This design was run with a modified .lib file in place of the original IHP SG13G2 PDK's. Gate delays, capacitances and power were changed (see the excerpt below), so these are not the results of the original IHP SG13G2. The PDK's .lef, .gds and wire RC files are unchanged.

$ cat config.mk
export PLATFORM = ihp-sg13g2
export DESIGN_NAME = dep_rule_conf_writer
export DESIGN_NICKNAME = d
export VERILOG_FILES = /design/src/rtl/dep_rule_conf_writer.sv
export SDC_FILE = /design/constraint.sdc
export NUM_CORES = 1
export LEC_CHECK = 0
export ABC_AREA = 1
export BUFFER_PORTS_ARGS = -buffer_cell sg13g2_buf_2
export CORE_ASPECT_RATIO = 0.8
export CORE_MARGIN = 20
export CORE_UTILIZATION = 25
export DETAILED_ROUTE_END_ITERATION = 12
export HOLD_SLACK_MARGIN = 0.02
export LIB_FILES = /design/modified/sg13g2_stdcell_typ_1p20V_25C.lib
export SYNTH_ARGS = -nofsm -noshare
export SYNTH_HDL_FRONTEND = slang
export SYNTH_SLANG_ARGS = --single-unit
$ cat constraint.sdc
create_clock -name i_clk -period 2.82 [get_ports i_clk]
set_clock_uncertainty 0.1 [all_clocks]
set_input_delay 0.705 -clock i_clk [delete_from_list [all_inputs] [get_ports i_clk]]
set_output_delay 0.705 -clock i_clk [all_outputs]
set_load 0.03 [all_outputs]
$ cat src/rtl/dep_rule_conf_writer.sv
// dep_rule_conf_writer: serialises one rule record into the deparser rule-config write sequence, commit write last.
// Optional macro DEP_RULE_CONF_WRITE_GAP_EN inserts one idle cycle after every write for slow receivers.
module dep_rule_conf_writer #(
    parameter int TYPE_NUM          = 4,
    parameter int TYPE_WIDTH        = 16,
    parameter int TYPE_OFFSET_WIDTH = 8,
    parameter int KEY_FILED_NUM     = 8,
    parameter int KEY_OFFSET_WIDTH  = 5,
    parameter int HEAD_SHIFT_WIDTH  = 8,
    parameter int META_SHIFT_WIDTH  = 8,
    parameter int RULE_ID_WIDTH     = 6
) (
    input  logic                                          i_clk,
    input  logic                                          i_rst_n,
    input  logic                                          i_req_valid,
    output logic                                          o_req_ready,
    input  logic [RULE_ID_WIDTH-1:0]                      i_req_ruleId,
    input  logic                                          i_req_ruleValid,
    input  logic [TYPE_NUM*TYPE_WIDTH-1:0]                i_req_typeData,
    input  logic [TYPE_NUM*TYPE_WIDTH-1:0]                i_req_typeMask,
    input  logic [TYPE_NUM*TYPE_OFFSET_WIDTH-1:0]         i_req_typeOffset,
    input  logic [KEY_FILED_NUM*(KEY_OFFSET_WIDTH+1)-1:0] i_req_keyOffset,
    input  logic [KEY_FILED_NUM*KEY_OFFSET_WIDTH-1:0]     i_req_keyReplaceOffset,
    input  logic [HEAD_SHIFT_WIDTH-1:0]                   i_req_headShift,
    input  logic [META_SHIFT_WIDTH-1:0]                   i_req_metaShift,
    output logic                                          o_rule_wren,
    output logic [31:0]                                   o_rule_addr,
    output logic [31:0]                                   o_rule_wdata,
    output logic                                          o_done
);
    if (TYPE_NUM < 1 || TYPE_NUM > 16 || TYPE_WIDTH < 1 || TYPE_WIDTH > 16 ||
        TYPE_OFFSET_WIDTH < 1 || TYPE_OFFSET_WIDTH > 32 || KEY_FILED_NUM < 1 || KEY_FILED_NUM > 64 ||
        KEY_OFFSET_WIDTH < 1 || KEY_OFFSET_WIDTH > 8 || RULE_ID_WIDTH < 1 || RULE_ID_WIDTH > 6 ||
        HEAD_SHIFT_WIDTH < 1 || HEAD_SHIFT_WIDTH > 32 || META_SHIFT_WIDTH < 1 || META_SHIFT_WIDTH > 32) begin : g_bad_width
        $error("dep_rule_conf_writer: parameter width bound violated");
    end

    typedef enum logic [2:0] {S_IDLE, S_TYPE, S_TOFF, S_KEY, S_HEAD, S_META, S_COMMIT} state_t;
    state_t state, state_n;
    logic [5:0] idx;
    logic busy, step, last;

    logic [RULE_ID_WIDTH-1:0]                      rule_id_q;
    logic                                          rule_valid_q;
    logic [TYPE_NUM*TYPE_WIDTH-1:0]                type_data_q, type_mask_q;
    logic [TYPE_NUM*TYPE_OFFSET_WIDTH-1:0]         type_off_q;
    logic [KEY_FILED_NUM*(KEY_OFFSET_WIDTH+1)-1:0] key_off_q;
    logic [KEY_FILED_NUM*KEY_OFFSET_WIDTH-1:0]     key_repl_q;
    logic [HEAD_SHIFT_WIDTH-1:0]                   head_q;
    logic [META_SHIFT_WIDTH-1:0]                   meta_q;

    assign busy        = state != S_IDLE;
    assign o_req_ready = !busy;

`ifdef DEP_RULE_CONF_WRITE_GAP_EN
    // gap marks the idle cycle after a write; the commit write needs none since done follows it
    logic gap;
    always_ff @(posedge i_clk or negedge i_rst_n) begin
        if (!i_rst_n) gap <= 1'b0;
        else          gap <= busy && !gap && state != S_COMMIT;
    end
    assign step        = gap || state == S_COMMIT;
    assign o_rule_wren = busy && !gap;
`else
    assign step        = 1'b1;
    assign o_rule_wren = busy;
`endif

    assign last = (state == S_TYPE || state == S_TOFF) ? idx == 6'(TYPE_NUM - 1) :
                  state == S_KEY                      ? idx == 6'(KEY_FILED_NUM - 1) : 1'b1;

    always_ff @(posedge i_clk or negedge i_rst_n) begin
        if (!i_rst_n) state <= S_IDLE;
        else          state <= state_n;
    end

    always_comb begin
        state_n = state;
        if (state == S_IDLE)
            state_n = i_req_valid ? S_TYPE : S_IDLE;
        else if (step && last)
            state_n = state == S_COMMIT ? S_IDLE : state_t'(state + 3'd1);
    end

    always_ff @(posedge i_clk or negedge i_rst_n) begin
        if (!i_rst_n) begin
            idx          <= '0;
            o_done       <= 1'b0;
            rule_id_q    <= '0;
            rule_valid_q <= 1'b0;
            type_data_q  <= '0;
            type_mask_q  <= '0;
            type_off_q   <= '0;
            key_off_q    <= '0;
            key_repl_q   <= '0;
            head_q       <= '0;
            meta_q       <= '0;
        end else begin
            idx    <= state_n != state ? '0 : idx + 6'(busy && step);
            o_done <= state == S_COMMIT;
            if (i_req_valid && o_req_ready) begin
                rule_id_q    <= i_req_ruleId;
                rule_valid_q <= i_req_ruleValid;
                type_data_q  <= i_req_typeData;
                type_mask_q  <= i_req_typeMask;
                type_off_q   <= i_req_typeOffset;
                key_off_q    <= i_req_keyOffset;
                key_repl_q   <= i_req_keyReplaceOffset;
                head_q       <= i_req_headShift;
                meta_q       <= i_req_metaShift;
            end
        end
    end

    logic [TYPE_WIDTH-1:0]        td, tm;
    logic [TYPE_OFFSET_WIDTH-1:0] toff;
    logic                         kv;
    logic [KEY_OFFSET_WIDTH-1:0]  ko, kr;
    logic [2:0]                   code;

    always_comb begin
        td   = '0;
        tm   = '0;
        toff = '0;
        kv   = 1'b0;
        ko   = '0;
        kr   = '0;
        for (int i = 0; i < TYPE_NUM; i++)
            if (idx == 6'(i)) begin
                td   = type_data_q[i*TYPE_WIDTH +: TYPE_WIDTH];
                tm   = type_mask_q[i*TYPE_WIDTH +: TYPE_WIDTH];
                toff = type_off_q[i*TYPE_OFFSET_WIDTH +: TYPE_OFFSET_WIDTH];
            end
        for (int i = 0; i < KEY_FILED_NUM; i++)
            if (idx == 6'(i)) begin
                kv = key_off_q[i*(KEY_OFFSET_WIDTH+1) + KEY_OFFSET_WIDTH];
                ko = key_off_q[i*(KEY_OFFSET_WIDTH+1) +: KEY_OFFSET_WIDTH];
                kr = key_repl_q[i*KEY_OFFSET_WIDTH +: KEY_OFFSET_WIDTH];
            end
    end

    assign code = state == S_TYPE ? 3'd1 : state == S_TOFF ? 3'd2 : state == S_KEY ? 3'd3 :
                  state == S_HEAD ? 3'd4 : state == S_META ? 3'd5 : 3'd0;

    // addr/wdata decode straight from registered state, so they hold through gap cycles
    assign o_rule_addr  = !busy              ? '0 :
                          state == S_COMMIT  ? 32'(rule_id_q) : {21'd0, code, 2'd0, idx};
    assign o_rule_wdata = state == S_TYPE   ? {16'(td), 16'(tm)} :
                          state == S_TOFF   ? 32'(toff) :
                          state == S_KEY    ? {15'd0, kv, 8'(kr), 8'(ko)} :
                          state == S_HEAD   ? 32'(head_q) :
                          state == S_META   ? 32'(meta_q) :
                          state == S_COMMIT ? 32'(rule_valid_q) : '0;
endmodule
$ cat ihp-sg13g2_excerpts/config.mk
# Excerpt of ihp-sg13g2/config.mk
# The design's config.mk overrides what is set with ?=.
export DONT_USE_CELLS += \
sg13g2_lgcp_1 \
sg13g2_sighold \
sg13g2_slgcp_1 \
sg13g2_dfrbp_2
export IO_PLACER_V ?= Metal2
export IO_PLACER_H ?= Metal3
export CORE_MARGIN ?= 17.5
export PLACE_DENSITY ?= 0.65
export MIN_ROUTING_LAYER    ?= Metal2
export MAX_ROUTING_LAYER    ?= Metal5
$ cat ihp-sg13g2_excerpts/tech.lef
# Excerpt of ihp-sg13g2/lef/sg13g2_tech.lef
LAYER Metal2
  TYPE ROUTING ;
  DIRECTION VERTICAL ;
  PITCH 0.48 ;
  WIDTH 0.20 ;
END Metal2
LAYER Metal3
  TYPE ROUTING ;
  DIRECTION HORIZONTAL ;
  PITCH 0.42 ;
  WIDTH 0.20 ;
END Metal3
LAYER Metal4
  TYPE ROUTING ;
  DIRECTION VERTICAL ;
  PITCH 0.48 ;
  WIDTH 0.20 ;
END Metal4
LAYER Metal5
  TYPE ROUTING ;
  DIRECTION HORIZONTAL ;
  PITCH 0.42 ;
  WIDTH 0.20 ;
END Metal5
# Excerpt of ihp-sg13g2/lef/sg13g2_stdcell.lef
SITE CoreSite
  CLASS CORE ;
  SIZE 0.48 BY 3.78 ;
END CoreSite
$ cat ihp-sg13g2_excerpts/setRC.tcl
# Excerpt of ihp-sg13g2/setRC.tcl
# Resistance in kohm and capacitance in pF, per um of wire. Final timing uses extracted values instead.
set_layer_rc -layer Metal2 -resistance 2.53519E-03 -capacitance 1.69121E-04
set_layer_rc -layer Metal3 -resistance 1.54329E-03 -capacitance 1.82832E-04
set_layer_rc -layer Metal4 -resistance 6.31424E-04 -capacitance 1.66454E-04
set_layer_rc -layer Metal5 -resistance 6.84051E-04 -capacitance 8.57431E-05
set_wire_rc -signal -resistance 2.07259E-03 -capacitance 1.73072E-04
set_wire_rc -clock -resistance 2.48603E-03 -capacitance 1.44812E-04
$ cat ihp-sg13g2_excerpts/modified/cells.lib
/* modified .lib: these are not the original PDK's values */
/* Excerpt of the modified library that the flow read. Cells: for some kinds of gate, the type with
   the most instances after synthesis of the first run. It also covers part of the worst setup path
   after layout of the first run. Delay tables are given for some arcs of that path, cut to the rows
   and columns near its slews and loads. Where several tables fit an arc's edges, the slowest sets
   its delay; tables that set no delay on this path are left out. The other tables are samples, cut
   to their first index points. Everything else is left out. */
/* /design/modified/sg13g2_stdcell_typ_1p20V_25C.lib (modified) */
library (sg13g2_stdcell_typ_1p20V_25C) {
  delay_model : table_lookup;
  capacitive_load_unit (1,pf);
  leakage_power_unit : "1pW";
  time_unit : "1ns";
  voltage_unit : "1V";
  input_threshold_pct_fall : 50;
  input_threshold_pct_rise : 50;
  nom_voltage : 1.2;
  output_threshold_pct_fall : 50;
  output_threshold_pct_rise : 50;
  slew_lower_threshold_pct_fall : 20;
  slew_lower_threshold_pct_rise : 20;
  slew_upper_threshold_pct_fall : 80;
  slew_upper_threshold_pct_rise : 80;
  power_lut_template (POWER_7x7ds1) {
    variable_1 : input_transition_time;
    variable_2 : total_output_net_capacitance;
  }
  lu_table_template (TIMING_DELAY_7x7ds1) {
    variable_1 : input_net_transition;
    variable_2 : total_output_net_capacitance;
  }
  power_lut_template (passive_POWER_7x1ds1) {
    variable_1 : input_transition_time;
  }
  cell (sg13g2_a22oi_1) {
    area : 10.8486;
    cell_leakage_power : 143.031;
    pin (Y) {
      direction : "output";
      function : "!((A1*A2)+(B1*B2))";
      max_capacitance : 0.3;
      timing () {
        related_pin : "A1";
        timing_sense : negative_unate;
        timing_type : combinational;
        cell_rise (TIMING_DELAY_7x7ds1) {
          index_1 ("0.0186, 0.0966, 0.174");
          index_2 ("0.001, 0.0234");
          values ( \
            "0.0848982, 0.291314", \
            "0.128784, 0.343604", \
            "0.154881, 0.387129" \
          );
        }
      }
    }
    pin (A1) {
      direction : "input";
      capacitance : 0.0037864;
    }
    pin (A2) {
      direction : "input";
      capacitance : 0.00377674;
    }
    pin (B1) {
      direction : "input";
      capacitance : 0.0037062;
    }
    pin (B2) {
      direction : "input";
      capacitance : 0.00367878;
    }
  }
  cell (sg13g2_and2_1) {
    area : 9.072;
    cell_leakage_power : 100.455;
    pin (X) {
      direction : "output";
      function : "(A*B)";
      max_capacitance : 0.3;
      timing () {
        related_pin : "A";
        timing_sense : positive_unate;
        timing_type : combinational;
        cell_rise (TIMING_DELAY_7x7ds1) {
          index_1 ("0.0186, 0.0966, 0.174");
          index_2 ("0.001, 0.0234");
          values ( \
            "0.08022, 0.163449", \
            "0.11917, 0.203576", \
            "0.144729, 0.230136" \
          );
        }
      }
    }
    pin (A) {
      direction : "input";
      capacitance : 0.00261884;
    }
    pin (B) {
      direction : "input";
      capacitance : 0.0026122;
    }
  }
  cell (sg13g2_buf_1) {
    area : 7.2576;
    cell_leakage_power : 88.2536;
    pin (X) {
      direction : "output";
      function : "A";
      max_capacitance : 0.3;
    }
    pin (A) {
      direction : "input";
      capacitance : 0.00235393;
    }
  }
  cell (sg13g2_buf_4) {
    area : 14.5152;
    pin (X) {
      direction : "output";
      function : "A";
      max_capacitance : 1.2;
      timing () {
        related_pin : "A";
        timing_sense : positive_unate;
        timing_type : combinational;
        cell_rise (TIMING_DELAY_7x7ds1) {
          index_1 ("0.0186, 0.0966, 0.174");
          index_2 ("0.001, 0.0936");
          values ( \
            "0.0921215, 0.190414", \
            "0.146331, 0.24616", \
            "0.18469, 0.287734" \
          );
        }
      }
    }
    pin (A) {
      direction : "input";
      capacitance : 0.00385024;
    }
  }
  cell (sg13g2_dfrbpq_1) {
    area : 48.9888;
    cell_leakage_power : 510.516;
    pin (Q) {
      direction : "output";
      function : "IQ";
      max_capacitance : 0.3;
    }
    pin (CLK) {
      direction : "input";
      capacitance : 0.00288047;
      internal_power () {
        rise_power (passive_POWER_7x1ds1) {
          index_1 ("0.0186, 0.0966, 0.174");
          values ( \
            "0.00950025, 0.00916803, 0.00919073" \
          );
        }
      }
    }
    pin (D) {
      direction : "input";
      capacitance : 0.0014764;
    }
    pin (RESET_B) {
      direction : "input";
      capacitance : 0.00529013;
    }
    ff (IQ,IQN) {
      clear : "RESET_B'";
      clocked_on : "CLK";
      next_state : "D";
    }
  }
  cell (sg13g2_dfrbpq_2) {
    area : 50.8032;
    pin (Q) {
      direction : "output";
      function : "IQ";
      max_capacitance : 0.6;
      timing () {
        related_pin : "CLK";
        timing_sense : non_unate;
        timing_type : rising_edge;
        cell_fall (TIMING_DELAY_7x7ds1) {
          index_1 ("0.0186, 0.0966");
          index_2 ("0.001, 0.0468");
          values ( \
            "0.23685, 0.32542", \
            "0.29021, 0.378677" \
          );
        }
      }
    }
    pin (CLK) {
      direction : "input";
      capacitance : 0.00289022;
    }
    pin (D) {
      direction : "input";
      capacitance : 0.00148021;
    }
    pin (RESET_B) {
      direction : "input";
      capacitance : 0.00533595;
    }
    ff (IQ,IQN) {
      clear : "RESET_B'";
      clocked_on : "CLK";
      next_state : "D";
    }
  }
  cell (sg13g2_inv_1) {
    area : 5.4432;
    cell_leakage_power : 64.8933;
    pin (Y) {
      direction : "output";
      function : "!(A)";
      max_capacitance : 0.3;
      timing () {
        related_pin : "A";
        timing_sense : negative_unate;
        timing_type : combinational;
        cell_rise (TIMING_DELAY_7x7ds1) {
          index_1 ("0.0186, 0.0966, 0.174");
          index_2 ("0.001, 0.0234, 0.039");
          values ( \
            "0.0300245, 0.123949, 0.18708", \
            "0.0581568, 0.185973, 0.251619", \
            "0.0722106, 0.235104, 0.308406" \
          );
        }
      }
    }
    pin (A) {
      direction : "input";
      capacitance : 0.00240866;
    }
  }
  cell (sg13g2_mux2_1) {
    area : 18.144;
    cell_leakage_power : 278.363;
    pin (X) {
      direction : "output";
      function : "(!S*A0)+(S*A1)";
      max_capacitance : 0.3;
      timing () {
        related_pin : "A0";
        timing_sense : positive_unate;
        timing_type : combinational;
        cell_rise (TIMING_DELAY_7x7ds1) {
          index_1 ("0.0186, 0.0966, 0.174");
          index_2 ("0.001, 0.0234, 0.039");
          values ( \
            "0.109645, 0.207655, 0.269261", \
            "0.158932, 0.257404, 0.319144", \
            "0.192472, 0.292183, 0.354121" \
          );
        }
      }
      internal_power () {
        related_pin : "S";
        rise_power (POWER_7x7ds1) {
          index_1 ("0.0186, 0.0966, 0.174");
          index_2 ("0.001, 0.0234, 0.039");
          values ( \
            "0.00626297, 0.00652559, 0.00654456", \
            "0.00619995, 0.00644924, 0.00648954", \
            "0.00617842, 0.00637886, 0.00642137" \
          );
        }
      }
    }
    pin (A0) {
      direction : "input";
      capacitance : 0.00241908;
    }
    pin (A1) {
      direction : "input";
      capacitance : 0.00250961;
    }
    pin (S) {
      direction : "input";
      capacitance : 0.00439377;
    }
  }
  cell (sg13g2_nand2_1) {
    area : 7.2576;
    cell_leakage_power : 93.4324;
    pin (Y) {
      direction : "output";
      function : "!(A*B)";
      max_capacitance : 0.3;
    }
    pin (A) {
      direction : "input";
      capacitance : 0.00346312;
    }
    pin (B) {
      direction : "input";
      capacitance : 0.00357374;
    }
  }
  cell (sg13g2_nand2_2) {
    area : 10.8864;
    pin (Y) {
      direction : "output";
      function : "!(A*B)";
      max_capacitance : 0.6;
      timing () {
        related_pin : "B";
        timing_sense : negative_unate;
        timing_type : combinational;
        cell_fall (TIMING_DELAY_7x7ds1) {
          index_1 ("0.0186, 0.0966, 0.174, 0.3294");
          index_2 ("0.001, 0.0468, 0.078");
          values ( \
            "0.0529929, 0.210432, 0.31549", \
            "0.0906217, 0.268842, 0.37503", \
            "0.111748, 0.318691, 0.42969", \
            "0.138152, 0.400532, 0.524855" \
          );
        }
      }
    }
    pin (A) {
      direction : "input";
      capacitance : 0.00670994;
    }
    pin (B) {
      direction : "input";
      capacitance : 0.00685576;
    }
  }
  cell (sg13g2_nor2_1) {
    area : 7.2576;
    cell_leakage_power : 54.7295;
    pin (Y) {
      direction : "output";
      function : "!(A+B)";
      max_capacitance : 0.3;
    }
    pin (A) {
      direction : "input";
      capacitance : 0.00370963;
    }
    pin (B) {
      direction : "input";
      capacitance : 0.00356125;
    }
  }
  cell (sg13g2_nor2_2) {
    area : 10.8864;
    pin (Y) {
      direction : "output";
      function : "!(A+B)";
      max_capacitance : 0.3;
      timing () {
        related_pin : "A";
        timing_sense : negative_unate;
        timing_type : combinational;
        cell_rise (TIMING_DELAY_7x7ds1) {
          index_1 ("0.0186, 0.0966, 0.174");
          index_2 ("0.001, 0.0234, 0.039");
          values ( \
            "0.0590919, 0.159305, 0.22734", \
            "0.0940921, 0.205347, 0.274577", \
            "0.111886, 0.241095, 0.314362" \
          );
        }
      }
    }
    pin (A) {
      direction : "input";
      capacitance : 0.00708005;
    }
    pin (B) {
      direction : "input";
      capacitance : 0.00683727;
    }
  }
  cell (sg13g2_o21ai_1) {
    area : 9.072;
    cell_leakage_power : 112.71;
    pin (Y) {
      direction : "output";
      function : "!((A1+A2)*B1)";
      max_capacitance : 0.3;
      timing () {
        related_pin : "A2";
        timing_sense : negative_unate;
        timing_type : combinational;
        cell_fall (TIMING_DELAY_7x7ds1) {
          index_1 ("0.174, 0.3294");
          index_2 ("0.001, 0.0234, 0.039");
          values ( \
            "0.0888201, 0.233229, 0.313585", \
            "0.106556, 0.288167, 0.378197" \
          );
        }
      }
      timing () {
        related_pin : "B1";
        timing_sense : negative_unate;
        timing_type : combinational;
        when : "(!A1 * A2)";
        cell_rise (TIMING_DELAY_7x7ds1) {
          index_1 ("0.0186, 0.0966, 0.174");
          index_2 ("0.001, 0.0234");
          values ( \
            "0.0309293, 0.122558", \
            "0.0589906, 0.173762", \
            "0.0737645, 0.216471" \
          );
        }
      }
      internal_power () {
        related_pin : "B1";
        rise_power (POWER_7x7ds1) {
          index_1 ("0.0186, 0.0966, 0.174");
          index_2 ("0.001, 0.0234, 0.039");
          values ( \
            "0.00107021, 0.00139475, 0.00138993", \
            "0.000973288, 0.00124559, 0.00127022", \
            "0.00106699, 0.00115418, 0.00124035" \
          );
        }
      }
    }
    pin (A1) {
      direction : "input";
      capacitance : 0.00370871;
    }
    pin (A2) {
      direction : "input";
      capacitance : 0.00367466;
    }
    pin (B1) {
      direction : "input";
      capacitance : 0.00353059;
    }
  }
  cell (sg13g2_tielo) {
    area : 7.2576;
    cell_leakage_power : 42.8075;
    pin (L_LO) {
      direction : "output";
      function : "0";
    }
  }
  cell (sg13g2_xnor2_1) {
    area : 14.5152;
    cell_leakage_power : 165.552;
    pin (Y) {
      direction : "output";
      function : "!(A^B)";
      max_capacitance : 0.3;
      timing () {
        related_pin : "A";
        timing_sense : non_unate;
        timing_type : combinational;
        cell_rise (TIMING_DELAY_7x7ds1) {
          index_1 ("0.0186, 0.0966, 0.174");
          index_2 ("0.001, 0.0234");
          values ( \
            "0.0565719, 0.193872", \
            "0.0852153, 0.227326", \
            "0.103009, 0.256222" \
          );
        }
      }
    }
    pin (A) {
      direction : "input";
      capacitance : 0.00455365;
    }
    pin (B) {
      direction : "input";
      capacitance : 0.00412153;
    }
  }
}
The following results are with the modified .lib, not the original.
# ---- Yosys cells after proc, flatten, opt, wreduce, memory -nomap -nowiden
# Cells that the tools add are included.
# W data, S select, Z words.
dict set report classes {
  n_shift 0
  n_addsub 2
  n_lt_le_gt_ge 0
  n_div 0
  n_mux 56
  n_bitwise 0
  n_mul 0
  reduce_logical 6
  n_eq_ne 14
}
# operator n
set ops {}
lappend ops {{$mux W16} 8}
lappend ops {{$mux W5} 16}
lappend ops {{$mux W8} 6}
lappend ops {{$mux W17} 2}
lappend ops {{$mux W32} 1}
lappend ops {{$eq A6 B3 Y1 const B} 4}
lappend ops {{$mux W3} 8}
lappend ops {{$mux W11} 2}
lappend ops {{$eq A6 B2 Y1 const B} 2}
lappend ops {{$mux W1} 12}
lappend ops {{$eq A3 B3 Y1 const B} 3}
lappend ops {{$add A6 B1 Y6} 1}
lappend ops {{$eq A3 B2 Y1 const B} 2}
lappend ops {{$eq A6 B1 Y1 const B} 1}
lappend ops {{$logic_not A6 Y1} 1}
lappend ops {{$mux W6} 1}
lappend ops {{$add A3 B1 Y3 const B} 1}
lappend ops {{$eq A3 B1 Y1 const B} 1}
lappend ops {{$logic_not A3 Y1} 1}
lappend ops {{$ne A3 B3 Y1} 1}
lappend ops {{$reduce_bool A3 Y1} 1}
lappend ops {{$logic_and A1 B1 Y1} 1}
lappend ops {{$logic_not A1 Y1} 1}
lappend ops {{$logic_or A1 B1 Y1} 1}
dict set report word_totals {
  mem_bits_rw 0
  latch_bits 0
  out_inout_bits 67
  mem_count 0
  reg_bits 281
  romBits 0
}

# ---- Depth between registers and ports, before layout
# Gate-level depths: netlist of the first run.
dict set report logic_depth {
  ltp_word 12
  mapped_depth 12
  mapped_depth_nobuf 10
}

# ---- Worst setup path after synthesis of the first run
# No wires, ideal clock.
dict set report synth_path {
  path_kind {register -> output}
  startpoint {register state[2]}
  endpoint {output port o_rule_wdata[1]}
  required_ns 2.015
  t_arrival_ns 1.984
  slack_ns 0.031
  path_stages_with_launch 10
  cell_sequence {dfrbpq_1 buf_4 inv_1 nor2_1 inv_1 nor2_1 a22oi_1 nand2_1 nor2b_1 nand2_1}
}
dict set report synth_between {
  elab_chain_cells 6
  word_cells_on_any_way 10
  cone_classes {eq/ne: 5; mux: 5}
}
# element line
set synth_lines {}
lappend synth_lines {{start: declaration} 39} ;# state_t state, state_n;
lappend synth_lines {{start signal: assignment} 74} ;# else state <= state_n;
lappend synth_lines {{$eq A3 B3 Y1} 152} ;# state == S_META ? 32'(meta_q) :
lappend synth_lines {{$mux W8} 152}
lappend synth_lines {{$mux W8} 151} ;# state == S_HEAD ? 32'(head_q) :
lappend synth_lines {{$mux W17} 150} ;# state == S_KEY ? {15'd0, kv, 8'(kr), 8'(ko)} :
lappend synth_lines {{$mux W17} 149} ;# state == S_TOFF ? 32'(toff) :
lappend synth_lines {{$mux W32 *} 148} ;# assign o_rule_wdata = state == S_TYPE ? {16'(td), 16'(tm)} :
lappend synth_lines {{end: declaration} 28} ;# output logic [31:0] o_rule_wdata,
# Mark *: on every way between the ends. The rest lies on a longest branch, timed or not.

# ---- Worst setup path in the final report of the first run
dict set report layout_path {
  startpoint {register idx[5]}
  endpoint {output port o_rule_wdata[6]}
}
dict set report layout_between {
  elab_chain_cells 7
  word_cells_on_any_way 14
  cone_classes {eq/ne: 3; mux: 10; reduce/logical: 1}
}
# element line
set layout_lines {}
lappend layout_lines {{start: declaration} 40} ;# logic [5:0] idx;
lappend layout_lines {{start signal: assignment} 99} ;# idx <= state_n != state ? '0 : idx + 6'(busy && step);
lappend layout_lines {{$logic_not A6 Y1} 129} ;# if (idx == 6'(i)) begin
lappend layout_lines {{$mux W8 (4 in a row)} 129}
lappend layout_lines {{$mux W17} 149}
lappend layout_lines {{$mux W32 *} 148}
# Marked as above.

# ---- Use of the excerpt's cells after synthesis of the first run
# lib_cell n total_area_um2
set synth_cells_by_type {}
lappend synth_cells_by_type {dfrbpq_1 281 13765.9}
lappend synth_cells_by_type {mux2_1 200 3628.8}
lappend synth_cells_by_type {nand2_1 169 1226.5}
lappend synth_cells_by_type {o21ai_1 152 1378.9}
lappend synth_cells_by_type {inv_1 105 571.5}
lappend synth_cells_by_type {a22oi_1 65 705.2}
lappend synth_cells_by_type {buf_1 55 399.2}
lappend synth_cells_by_type {nor2_1 46 333.8}
lappend synth_cells_by_type {and2_1 7 63.5}
lappend synth_cells_by_type {xnor2_1 5 72.6}
lappend synth_cells_by_type {nor2_2 5 54.4}
lappend synth_cells_by_type {buf_4 4 58.1}
lappend synth_cells_by_type {nand2_2 3 32.7}
lappend synth_cells_by_type {tielo 1 7.3}
lappend synth_cells_by_type {{types not in the excerpt (12)} 109 1088.6}
lappend synth_cells_by_type {total 1207 23387.0}

# ---- Cell delays on the worst setup path of the routed design of the first run
# Loads are pin plus wire capacitance. Wire resistance can move a delay away from a plain table lookup.
dict set report layout_launch {
  path_kind {register -> output}
  launch_clk_at_ns 0.3716
}
# lib_cell arc edges input_wire_delay_ns input_slew_ns fanout load_cap_pF cell_delay_ns t_out_ns
set layout_arcs {}
lappend layout_arcs {dfrbpq_2 CLK->Q rise->fall 0.0000 0.0343 2 0.0132 0.2712 0.6428}
lappend layout_arcs {nor2_2 A->Y fall->rise 0.0002 0.0475 3 0.0186 0.1539 0.7968}
lappend layout_arcs {nand2_2 B->Y rise->fall 0.0003 0.1416 2 0.0151 0.1628 0.9599}
lappend layout_arcs {buf_8 A->X fall->fall 0.0002 0.1106 3 0.0248 0.1472 1.1073}
lappend layout_arcs {nor2_2 A->Y fall->rise 0.0002 0.0359 2 0.0223 0.1646 1.2721}
lappend layout_arcs {buf_8 A->X rise->rise 0.0000 0.1684 5 0.0615 0.1822 1.4544}
lappend layout_arcs {buf_16 A->X rise->rise 0.0032 0.0625 7 0.0603 0.1153 1.5730}
lappend layout_arcs {buf_4 A->X rise->rise 0.0016 0.0389 6 0.0334 0.1406 1.7151}
lappend layout_arcs {nand2_1 A->Y rise->fall 0.0003 0.0635 1 0.0041 0.0909 1.8063}
lappend layout_arcs {o21ai_1 B1->Y fall->rise 0.0000 0.0668 1 0.0139 0.1092 1.9155}
lappend layout_arcs {o21ai_1 A2->Y rise->fall 0.0003 0.2012 1 0.0074 0.1349 2.0507}
lappend layout_arcs {nand3_1 B->Y fall->rise 0.0001 0.0854 1 0.0063 0.1126 2.1634}
lappend layout_arcs {buf_2 A->X rise->rise 0.0001 0.0950 1 0.0340 0.1869 2.3504}
dict set report layout_capture {
  t_arrival_ns 2.3509
  required_ns 2.0150
  slack_ns -0.3359
}

The following results are with the modified .lib, not the original.
==> results.md, run 1 <==
- Largest cells by area after synthesis: dfrbpq_1 (59%), mux2_1 (16%), o21ai_1 (5.9%)
- Placed inst area: ~0.028 mm^2
- Num rows: slightly above 70
- Initial antenna violation count: 0
- Arr. time, crit path: around 2.4 ns
- WL/cell: approximately 38 um
- Dpl cells: between 1.5k and 2k
- Synth Cell Area: between 0.02 and 0.025 mm^2
- Category of the most critical setup path: register to primary output
- Total grt overflow: 0
- Count of different cell masters after synthesis: 26
- CTS tree: done
- Wirelength, routed: about 68 mm
- Top post-synthesis cells by count: dfrbpq_1 (281), mux2_1 (200), nand2_1 (169), o21ai_1 (152), inv_1 (105)
- Fin nets: between 2k and 2.5k
- Synth Register Bits: between 200 and 300
- Synth-to-Final Area Change: 35.9%
- Leak: 3.05 uW
- Post-route cell area: about 0.032 mm^2
- Hold Path Class: register to register
- Vias in the first global route: between 10k and 15k
- Util after Layout: 0.347
- Metal4 wire len: around 2.1 mm
- Die width: roughly 380 um
- RSZ-0062 raised after global routing: true
- Finish-stage setup viols: 32
- Post-route antenna net violation count: 0
- Die area: around 0.12 mm^2
- # H-tree levels: 3
- Net Sw Frac: 0.298
- Later-pin clock latency in the skew report: about 0.37 ns
- I/O pin cnt: 341
- Peak VDD IR: 0.0111 V
- Outcome: complete, but fails checks
- First-pass GRT wire length: around 95 mm
- Chip height: between 300 and 400 um
- YS warnings: 1
- Count leader, synth: dfrbpq_1
- CTS buffer count: between 40 and 50
- Switch Pwr: ~4700 uW
- Via Count: 10.6k
- Pins Over Slew Limit: 0
- Final non-filler cell total: approximately 1.8k
- Period minus WS final: roughly 3.2 ns
- Initial DRC count: about 500
- Syn Area/Cell: roughly 19 um^2
- PortBufs: 317
- # Taps: 0
- Place WS: -0.163 ns
- Tcrit/Tclk final: 1.12
- Dominant synthesized flop cell: dfrbpq_1
- Fmax achieved: about 320 MHz
- Synth Instances: 1207
- Worst setup EP type: primary output
- Seq pwr share: 0.487
- Via density per instance: ~6
- Failing checks: negative setup slack
- Largest net degree at the start of global routing: 9
- Worst Max-Slew Pin Slew: 0.448 ns
- Combinational fraction of design power: 0.303
- Routed Metal3 length: around 26 mm
- Fin worst setup slack: -0.336 ns
- RePlAce Congestion: approximately 0.52
- Internal power: ~11000 uW
- CTS Root Cell: buf_16
- Initial Util: 0.255
- Share of post-route cells with drive strength above 1: 0.324
- CTS Sinks: between 200 and 300
- Clk slew on worst S/H paths: roughly 0.030 ns
- Register area share after synthesis: 0.589
- DRC: 0
- Post-synth top area share: 0.589
- Relative slew slack: 0.821
- Max-fanout violation count: 0
- # diodes: 0
- WL Metal2: between 40 and 50 mm
- Fin Hold WS: about 0.34 ns
- # hold bufs at CTS: 0
- Post-DP HPWL: ~56 mm
- Final Hold Viols: 0
- Initial DRT Pass Iterations: 4
- Crit path max fanout: 7
- Max Cap Viol: 0
- Clock Power Share: 0.209
- Worst Path Required: roughly 2.0 ns
- Clock Tree Buf Depth: 3
- Area leader, netlist: dfrbpq_1
- Total track usage: 0.0715
- Core area: slightly above 0.09 mm^2
- Crit start category: register
- PD cells: between 400 and 500 mW/mm^2
[cell usage in the layout, fill, tap and decap left out, drive strengths merged]
master and count:
a21o 18, a21oi 23, a22oi 65, and2 7, buf 633, dfrbpq 281, inv 109, mux2 200
nand2 172, nand2b 2, nand3 18, nor2 51, nor2b 5, nor3 6, o21ai 152, tielo 23
xnor2 5, xor2 1
[final timing paths]
| path | to | slack (ns) | depth (start not counted) | from |
|---|---|---|---|---|
| worst min register to register | key_repl_q[7]$_DFFE_PN0P_ | 0.34 | 2 | key_repl_q[7]$_DFFE_PN0P_ |
| worst min-delay path | key_repl_q[7]$_DFFE_PN0P_ | 0.34 | 2 | key_repl_q[7]$_DFFE_PN0P_ |
| max in group asynchronous | type_mask_q[36]$_DFFE_PN0P_ | 0.96 | 6 | i_rst_n |
| worst max register to register | key_off_q[30]$_DFFE_PN0P_ | 0.24 | 11 | state[2]$_DFF_PN0_ |
| worst max-delay path | o_rule_wdata[6] | -0.34 | 12 | idx[5]$_DFF_PN0_ |
| min in group asynchronous | key_off_q[44]$_DFFE_PN0P_ | 0.64 | 1 | i_rst_n |
[per-layer routing]
layer / track usage / up-vias / part of all wire
Metal5: 0 / - / 0
Metal4: 0.00247 / 0 / 0.031
Metal3: 0.102 / 235 / 0.38
Metal1: - / 5400 / -
Metal2: 0.192 / 4921 / 0.59
[cell type report]
type	count	area (um^2)
inverter	109	664
timing repair buffer	582	6480
tie	23	167
fill	5798	59900
clock buffer	51	2280
sequential	281	13800
multi-input combinational	725	8420
[sequential cells by signal, summed over array words and instances, names as in the netlist]
signal / count
type_data_q: 64
type_mask_q: 64
key_off_q: 48
key_repl_q: 40
type_off_q: 32
head_q: 8
meta_q: 8
idx: 6
rule_id_q: 6
state: 3
o_done: 1
rule_valid_q: 1
[power by group through the flow]
stage	clock network, uW	logic (uW)	registers (uW)
final	3280	4760	7640
after global routing	3460	5210	7770
after CTS	3320	4430	7640
after detailed placement	0	4140	7680
after global placement	0	4080	7650
after floorplan	0	2510	7390
[critical path: stages, from the launching register on]
cell	delay, ns
dfrbpq_2	0.27
nor2_2	0.15
nand2_2	0.16
buf_8	0.15
nor2_2	0.16
buf_8	0.18
buf_16	0.12
buf_4	0.14
nand2_1	0.09
o21ai_1	0.11
o21ai_1	0.13
nand3_1	0.11
buf_2	0.19
[cell families after synthesis]
family	synth area share
flip-flops	0.589
AND/OR/NAND/NOR	0.0858
AO/OA/AOI/OAI	0.108
multiplexers	0.155
buffers and inverters	0.0586
XOR/XNOR	0.00372
other	0.000310
[per-stage QoR]
step | total power [uW] | setup TNS, ns
floorplan | 9900 | 0
global placement | 11700 | -1.58
detailed placement | 11800 | -2.88
CTS | 15400 | -10.47
global route | 16400 | -13.39
finish | 15700 | -7.43
[timing repair]
action / 4_1_cts / 5_1_grt
setup buffers: 14 / 15
resized for setup: 84 / 115
pin swaps: 31 / 60
setup endpoints to repair: 38 / 40
No activity file was read; power rests on OpenSTA's default activity.
==> run 2, diff against run 1 <==
--- a/config.mk
+++ b/config.mk
@@ -7,7 +7,6 @@
 export LEC_CHECK = 0
 export ABC_AREA = 1
 export BUFFER_PORTS_ARGS = -buffer_cell sg13g2_buf_2
-export CORE_ASPECT_RATIO = 0.8
 export CORE_MARGIN = 20
 export CORE_UTILIZATION = 25
 export DETAILED_ROUTE_END_ITERATION = 12
The following results are with the modified .lib, not the original.
==> run 2 against run 1 <==
  * The flow still finishes with violations (negative setup slack)
  * Global-route usage barely moved
  * Fmax increased by 0.26%
  * First-iteration DRC count down 4.0%
==> results.md, run 2 (synthesized netlist as in run 1, its figures left out) <==
- Crit start category: register
- Overall Power: 15600 uW (-0.51%)
- Synth-to-Final Area Change: 34.4%
- First-pass GRT wire length: 95.3 mm (about the same)
- Most common cell after layout, fill and taps aside: buf_2
- Metal4 wire len: 973 um (-53%)
- Leak: 3.09 uW (+1.3%)
- Clock Tree Buf Depth: 3 (unchanged)
- RSZ-0062 raised after global routing: true
- # Taps: 0 (unchanged)
- Fin nets: 2027 (-0.69%)
- Initial DRT Pass Iterations: 4 (unchanged)
- Clk slew on worst S/H paths: 0.03 ns (about the same)
- Hold Path Class: register to register
- PortBufs: 317 (unchanged)
- CTS buffer count: 45 (unchanged)
- Worst setup EP type: primary output
- CP bufs+invs: 6 (+1)
- Filler instances: 5855 (+0.98%)
- Period minus WS final: 3.15 ns (-0.00813 ns)
- Max Cap Viol: 0 (unchanged)
- CP Cell Sequence: buf_2 > inv_1 > nor2_2 > buf_2 > nand3_1 > buf_1 > buf_8 > nor2_1 > a21oi_1 > nand2_1 > o21ai_1 > nand2_2 > buf_8
- CTS Root Cell: buf_16
- WL/cell: 38.5 um (about the same)
- Post-route cell area: 0.0314 mm^2 (-1.1%)
- Commonest cells after routing, fill and taps aside: buf_2 (329), dfrbpq_1 (277), mux2_1 (200)
- Max Used Layer: Metal4
- Slowest-stage cell, CP: dfrbpq_1
- Final setup TNS: -8.41 ns (-0.978 ns)
- Fin worst setup slack: -0.328 ns (+0.00813 ns)
- Finish-stage setup viols: 35 (+9.4%)
- # H-tree levels: 3 (unchanged)
- Arr. time, crit path: 2.34 ns (about the same)
- Place WS: -0.221 ns (-0.0577 ns)
- Category of the most critical setup path: register to primary output
- Total track usage: 0.0718 (+0.000341)
- WL Metal2: 34.6 mm (-14%)
- Chip height: 346 um (+10%)
- Final Hold Viols: 0 (unchanged)
- Pins Over Slew Limit: 0 (unchanged)
- RePlAce Congestion: 0.603 (+16%)
- Die area: 0.120 mm^2 (-0.13%)
- Slowest stage delay, CP: 0.28 ns (about the same)
- # hold bufs at CTS: 0 (unchanged)
- Initial DRC count: 486 (-4.0%)
- CP top delay family: buffers and inverters
- Relative slew slack: 0.805 (-0.0164)
- Max-fanout violation count: 0 (unchanged)
- Routed Metal3 length: 32.0 mm (+23%)
- Via density per instance: 6.02 (+0.97%)
- Initial Util: 0.253 (-0.00164)
- CTS tree: done
- Share of post-route cells with drive strength above 1: 0.321 (-0.00311)
- Wirelength, routed: 67.6 mm (-0.81%)
- Crit path max fanout: 5 (-2)
- DRC: 0 (unchanged)
- Peak VDD IR: 0.00691 V (-38%)
- Post-route antenna net violation count: 0 (unchanged)
- Worst Max-Slew Pin Slew: 0.489 ns (+0.0412 ns)
- # diodes: 0 (unchanged)
- Placed inst area: 0.0280 mm^2 (-0.16%)
- Failing checks: negative setup slack
- Tcrit/Tclk final: 1.12 (-0.00288)
- Total grt overflow: 0 (unchanged)
- Post-DP HPWL: 56.1 mm (about the same)
- Fmax achieved: 318 MHz (+0.26%)
- Util after Layout: 0.341 (-0.00597)
- Core area: 0.0923 mm^2 (+0.65%)
- Outcome: complete, but fails checks
- I/O pin cnt: 341 (unchanged)
- Die width: 346 um (-9.5%)
- Biggest regs: type_data_q x64, type_mask_q x64, key_off_q x48
- Initial antenna violation count: 0 (unchanged)
- CTS Sinks: 281 (unchanged)
- Num rows: 80 (+13%)
- Later-pin clock latency in the skew report: 0.38 ns (about the same)
- PD cells: 496 mW/mm^2 (+0.58%)
- Vias in the first global route: 11.5k (+2.2%)
- Via Count: 10.6k (+0.17%)
- Worst Path Required: 2.02 ns (about the same)
- Largest net degree at the start of global routing: 9 (unchanged)
[run 2: changes by cell type in the layout (fill, tap and decap cells not counted), moves of 2 or more]
cell | before | now
nand2_2 | 31 | 39
buf_8 | 66 | 68
buf_4 | 14 | 12
nor2_1 | 34 | 31
buf_1 | 150 | 155
buf_16 | 62 | 55
nor2_2 | 17 | 20
nand2_1 | 141 | 133
buf_2 | 341 | 329
a21oi_2 | 3 | 1
a21oi_1 | 20 | 22
[run 2: path summary, 6_finish.rpt]
check	slack, ns	startpoint	end	cells after the start
setup / recovery	-0.33	idx[2]$_DFF_PN0_	o_rule_wdata[4]	13
hold / removal	0.34	type_mask_q[4]$_DFFE_PN0P_	type_mask_q[4]$_DFFE_PN0P_	2
setup reg to reg	0.27	state[0]$_DFF_PN0_	key_off_q[39]$_DFFE_PN0P_	9
hold reg to reg	0.34	type_mask_q[4]$_DFFE_PN0P_	type_mask_q[4]$_DFFE_PN0P_	2
max in group asynchronous	1.05	i_rst_n	type_data_q[58]$_DFFE_PN0P_	4
min in group asynchronous	0.71	i_rst_n	type_data_q[1]$_DFFE_PN0P_	2
[run 2: what timing repair did]
item                       in CTS  in global routing
gates resized for setup       151                 49
setup buffers                   9                  5
hold endpoints to repair        0                  0
setup endpoints to repair      49                 69
pin swaps                      47                 58
cloned                          0                  0
[run 2: area by class of cell]
| type | count | area, um^2 | area share |
|---|---|---|---|
| clock buffers | 51 | 2280 | 0.0724 |
| inverters | 109 | 659 | 0.0209 |
| repair buffers | 568 | 6110 | 0.194 |
| tie cells | 23 | 167 | 0.00531 |
| flip-flops and latches | 281 | 13800 | 0.438 |
| multi-input cells | 725 | 8460 | 0.269 |
[run 2: worst reg2reg max path: stages (launching register included)]
cell      delay [ns]
dfrbpq_1        0.39
buf_1           0.20
inv_1           0.10
nand2_2         0.15
inv_1           0.14
nand2_2         0.19
buf_4           0.27
buf_2           0.21
buf_1           0.29
mux2_1          0.32
[run 2: layer usage]
layer   global-route usage  vias to the layer above
Metal2               0.167                     5017
Metal1                   -                     5383
Metal3               0.124                      174
Metal4            0.000526                        0
Metal5                   0                        -
[run 2: power by group]
group	internal, uW	switching, uW	total [uW]
sequential	6950	686	7640
clock	1980	1290	3270
combinational	1960	2730	4690
total	10900	4700	15600
[run 2: stage by stage]
| stage | hold slack, ns | instances |
|---|---|---|
| 4_1_cts | 0.341 | 1752 |
| 3_5_place_dp | 0.326 | 1696 |
| 3_3_place_gp | 0.324 | 1693 |
| 5_1_grt | 0.356 | 1757 |
| 2_1_floorplan | 0.305 | 1229 |
| 6_report | 0.338 | 1757 |
==> run 3, diff against run 2 <==
--- a/config.mk
+++ b/config.mk
@@ -7,6 +7,7 @@
 export LEC_CHECK = 0
 export ABC_AREA = 1
 export BUFFER_PORTS_ARGS = -buffer_cell sg13g2_buf_2
+export CORE_ASPECT_RATIO = 2
 export CORE_MARGIN = 20
 export CORE_UTILIZATION = 25
 export DETAILED_ROUTE_END_ITERATION = 12
The following results are with the modified .lib, not the original.
==> run 3 against run 2 <==
  * The flow still finishes with violations (negative setup slack)
  * Power up 2.0%
  * Design area up 1.6%
  * Combinational power up 6.0%
  * Count of clock-buffer cells in the layout unchanged
  * Routed wire length up 4.1%
  * Critical path depth down 2
  * Setup slack worse by 0.069 ns
  * Flip-flop and latch count unchanged
  * Highest routed layer unchanged
==> results.md, run 3 (synthesized netlist as in run 1, its figures left out) <==
- CTS buffer count: 45 (unchanged)
- Wirelength, routed: 70.3 mm (+4.1%)
- Num rows: 113 (+41%)
- Hold Crit Start: key_off_q[35]$_DFFE_PN0P_
- PD cells: 498 mW/mm^2 (+0.40%)
- # hold bufs at CTS: 0 (unchanged)
- Chip height: 473 um (+37%)
- Worst Max-Slew Pin Slew: 0.427 ns (-0.0620 ns)
- Final non-filler cell total: 1772 (+0.85%)
- Arr. time, crit path: 2.41 ns (+0.07 ns)
- Initial antenna violation count: 0 (unchanged)
- Place WS: -0.232 ns (-0.0112 ns)
- Period minus WS final: 3.22 ns (+0.0692 ns)
- Net Sw Frac: 0.302 (about the same)
- Reg2reg setup slack: 0.32 ns (+0.05 ns)
- Most common cell after layout, fill and taps aside: buf_2
- Post-route antenna net violation count: 0 (unchanged)
- Crit start category: register
- Total track usage: 0.0748 (+0.00299)
- RePlAce Congestion: 0.562 (-6.7%)
- Vias in the first global route: 11.4k (-0.57%)
- Largest net degree at the start of global routing: 9 (unchanged)
- RSZ-0062 raised after global routing: true
- Filler instances: 5814 (-0.70%)
- Peak VDD IR: 0.00468 V (-32%)
- WHS Endpoint: key_off_q[35]$_DFFE_PN0P_
- CTS Root Cell: buf_16
- Hold Path Class: register to register
- Via density per instance: 6.14 (+2.0%)
- Worst setup EP type: primary output
- Die width: 256 um (-26%)
- Initial Util: 0.254 (about the same)
- Clock Power Share: 0.208 (-0.002)
- Reg-to-Reg End: idx[1]$_DFF_PN0_
- # H-tree levels: 3 (unchanged)
- Fin worst setup slack: -0.397 ns (-0.0692 ns)
- Fmax achieved: 311 MHz (-2.2%)
- Max Cap Viol: 0 (unchanged)
- Seq pwr share: 0.480 (-0.010)
- DRC: 0 (unchanged)
- Commonest cells after routing, fill and taps aside: buf_2 (320), dfrbpq_1 (274), mux2_1 (200)
- Post-DP HPWL: 58.2 mm (+3.7%)
- Internal power: 11100 uW (+2.0%)
- Final Hold Viols: 0 (unchanged)
- Worst Path Required: 2.02 ns (about the same)
- Pins Over Slew Limit: 0 (unchanged)
- WL/cell: 39.7 um (+3.2%)
- CTS Sinks: 281 (unchanged)
- Combinational fraction of design power: 0.312 (+0.012)
- Core area: 0.0923 mm^2 (about the same)
- Critical register-to-register path startpoint: state[1]$_DFF_PN0_
- Total grt overflow: 0 (unchanged)
- Via Count: 10.9k (+2.8%)
- PortBufs: 317 (unchanged)
- # Taps: 0 (unchanged)
- Clk slew on worst S/H paths: 0.04 ns (about the same)
- Outcome: complete, but fails checks
- Max-fanout violation count: 0 (unchanged)
- Share of post-route cells with drive strength above 1: 0.330 (+0.00857)
- Initial DRT Pass Iterations: 4 (unchanged)
- Biggest regs: type_data_q x64, type_mask_q x64, key_off_q x48
- CTS tree: done
- Worst R2R Path Depth: 8 (-1)
- Dpl cells: 1696 (unchanged)
- Leak: 3.08 uW (-0.60%)
- I/O pin cnt: 341 (unchanged)
- Clock Tree Buf Depth: 3 (unchanged)
- Fin nets: 2042 (+0.74%)
- Synth-to-Final Area Change: 36.6%
- # diodes: 0 (unchanged)
- Category of the most critical setup path: register to primary output
- Failing checks: negative setup slack
- Later-pin clock latency in the skew report: 0.39 ns (about the same)
- Tcrit/Tclk final: 1.14 (+0.0245)
- Finish-stage setup viols: 32 (-8.6%)
- Initial DRC count: 636 (+31%)
- Hold path depth: 2 (unchanged)
- Switch Pwr: 4800 uW (+2.1%)
- Die area: 0.121 mm^2 (+1.2%)
- First-pass GRT wire length: 96.8 mm (+1.6%)
- Final setup TNS: -8.31 ns (+0.105 ns)
- Relative slew slack: 0.830 (+0.0247)
- Crit path max fanout: 7 (+2)
==> run 3: cell type report <==
class / count / area [um^2] / share of cell area
Clock buffer: 51 / 2280 / 0.0713
Inverter: 109 / 655 / 0.0205
Timing Repair Buffer: 583 / 6570 / 0.206
Tie cell: 23 / 167 / 0.00522
Sequential cell: 281 / 13800 / 0.431
Multi-Input combinational cell: 725 / 8500 / 0.266
==> run 3: what timing repair did <==
item	CTS	global route
resized for setup	165	67
endpoints found under the setup margin	39	62
gates cloned	0	0
pin swaps	68	61
setup buffers	14	16
==> run 3: power groups by stage <==
stage | Clock, uW | Combinational [uW] | Sequential (uW)
after floorplan | 0 | 2510 | 7390
after global placement | 0 | 4100 | 7610
after detailed placement | 0 | 4170 | 7650
after CTS | 3320 | 4660 | 7640
after global routing | 3460 | 5420 | 7770
final | 3310 | 4970 | 7630
==> run 3: how the worst max path moves through the flow <==
stage	startpoint	end	slack [ns]	cells past startpoint
detailed placement	idx[2]$_DFF_PN0_	o_rule_wdata[11]	-0.23	11
finish	idx[2]$_DFF_PN0_	o_rule_wdata[0]	-0.40	11
global placement	idx[0]$_DFF_PN0_	o_rule_wdata[1]	-0.22	12
CTS	idx[3]$_DFF_PN0_	o_rule_wdata[0]	-0.46	10
global route	idx[2]$_DFF_PN0_	o_rule_wdata[0]	-0.62	11
floorplan	state[2]$_DFF_PN0_	o_rule_wdata[1]	0.03	9
==> run 3: critical path, cell delays in order (launching register included) <==
cell and delay (ns):
dfrbpq_2 0.29, nor2_2 0.09, nand2_2 0.11, buf_2 0.14, nor2_2 0.07, buf_2 0.13, buf_8 0.12, a22oi_1 0.22
nand2_2 0.23, o21ai_1 0.25, nand2_1 0.18, buf_2 0.19
==> run 3: per-stage QoR <==
step	power (uW)	util	cell area, um^2	hold WS [ns]
finish	15900	0.346	32000	0.343
global route	16700	0.346	32000	0.369
CTS	15600	0.340	31300	0.342
detailed placement	11800	0.304	28000	0.327
global placement	11700	0.304	28000	0.326
floorplan	9900	-	23500	0.305
==> run 3: per-layer routing <==
layer / GRT usage / up-vias / routed length, um
Metal1: - / 5423 / -
Metal4: 0.00459 / 0 / 3440
Metal3: 0.108 / 333 / 28700
Metal2: 0.196 / 5118 / 38200
Metal5: 0 / - / 0
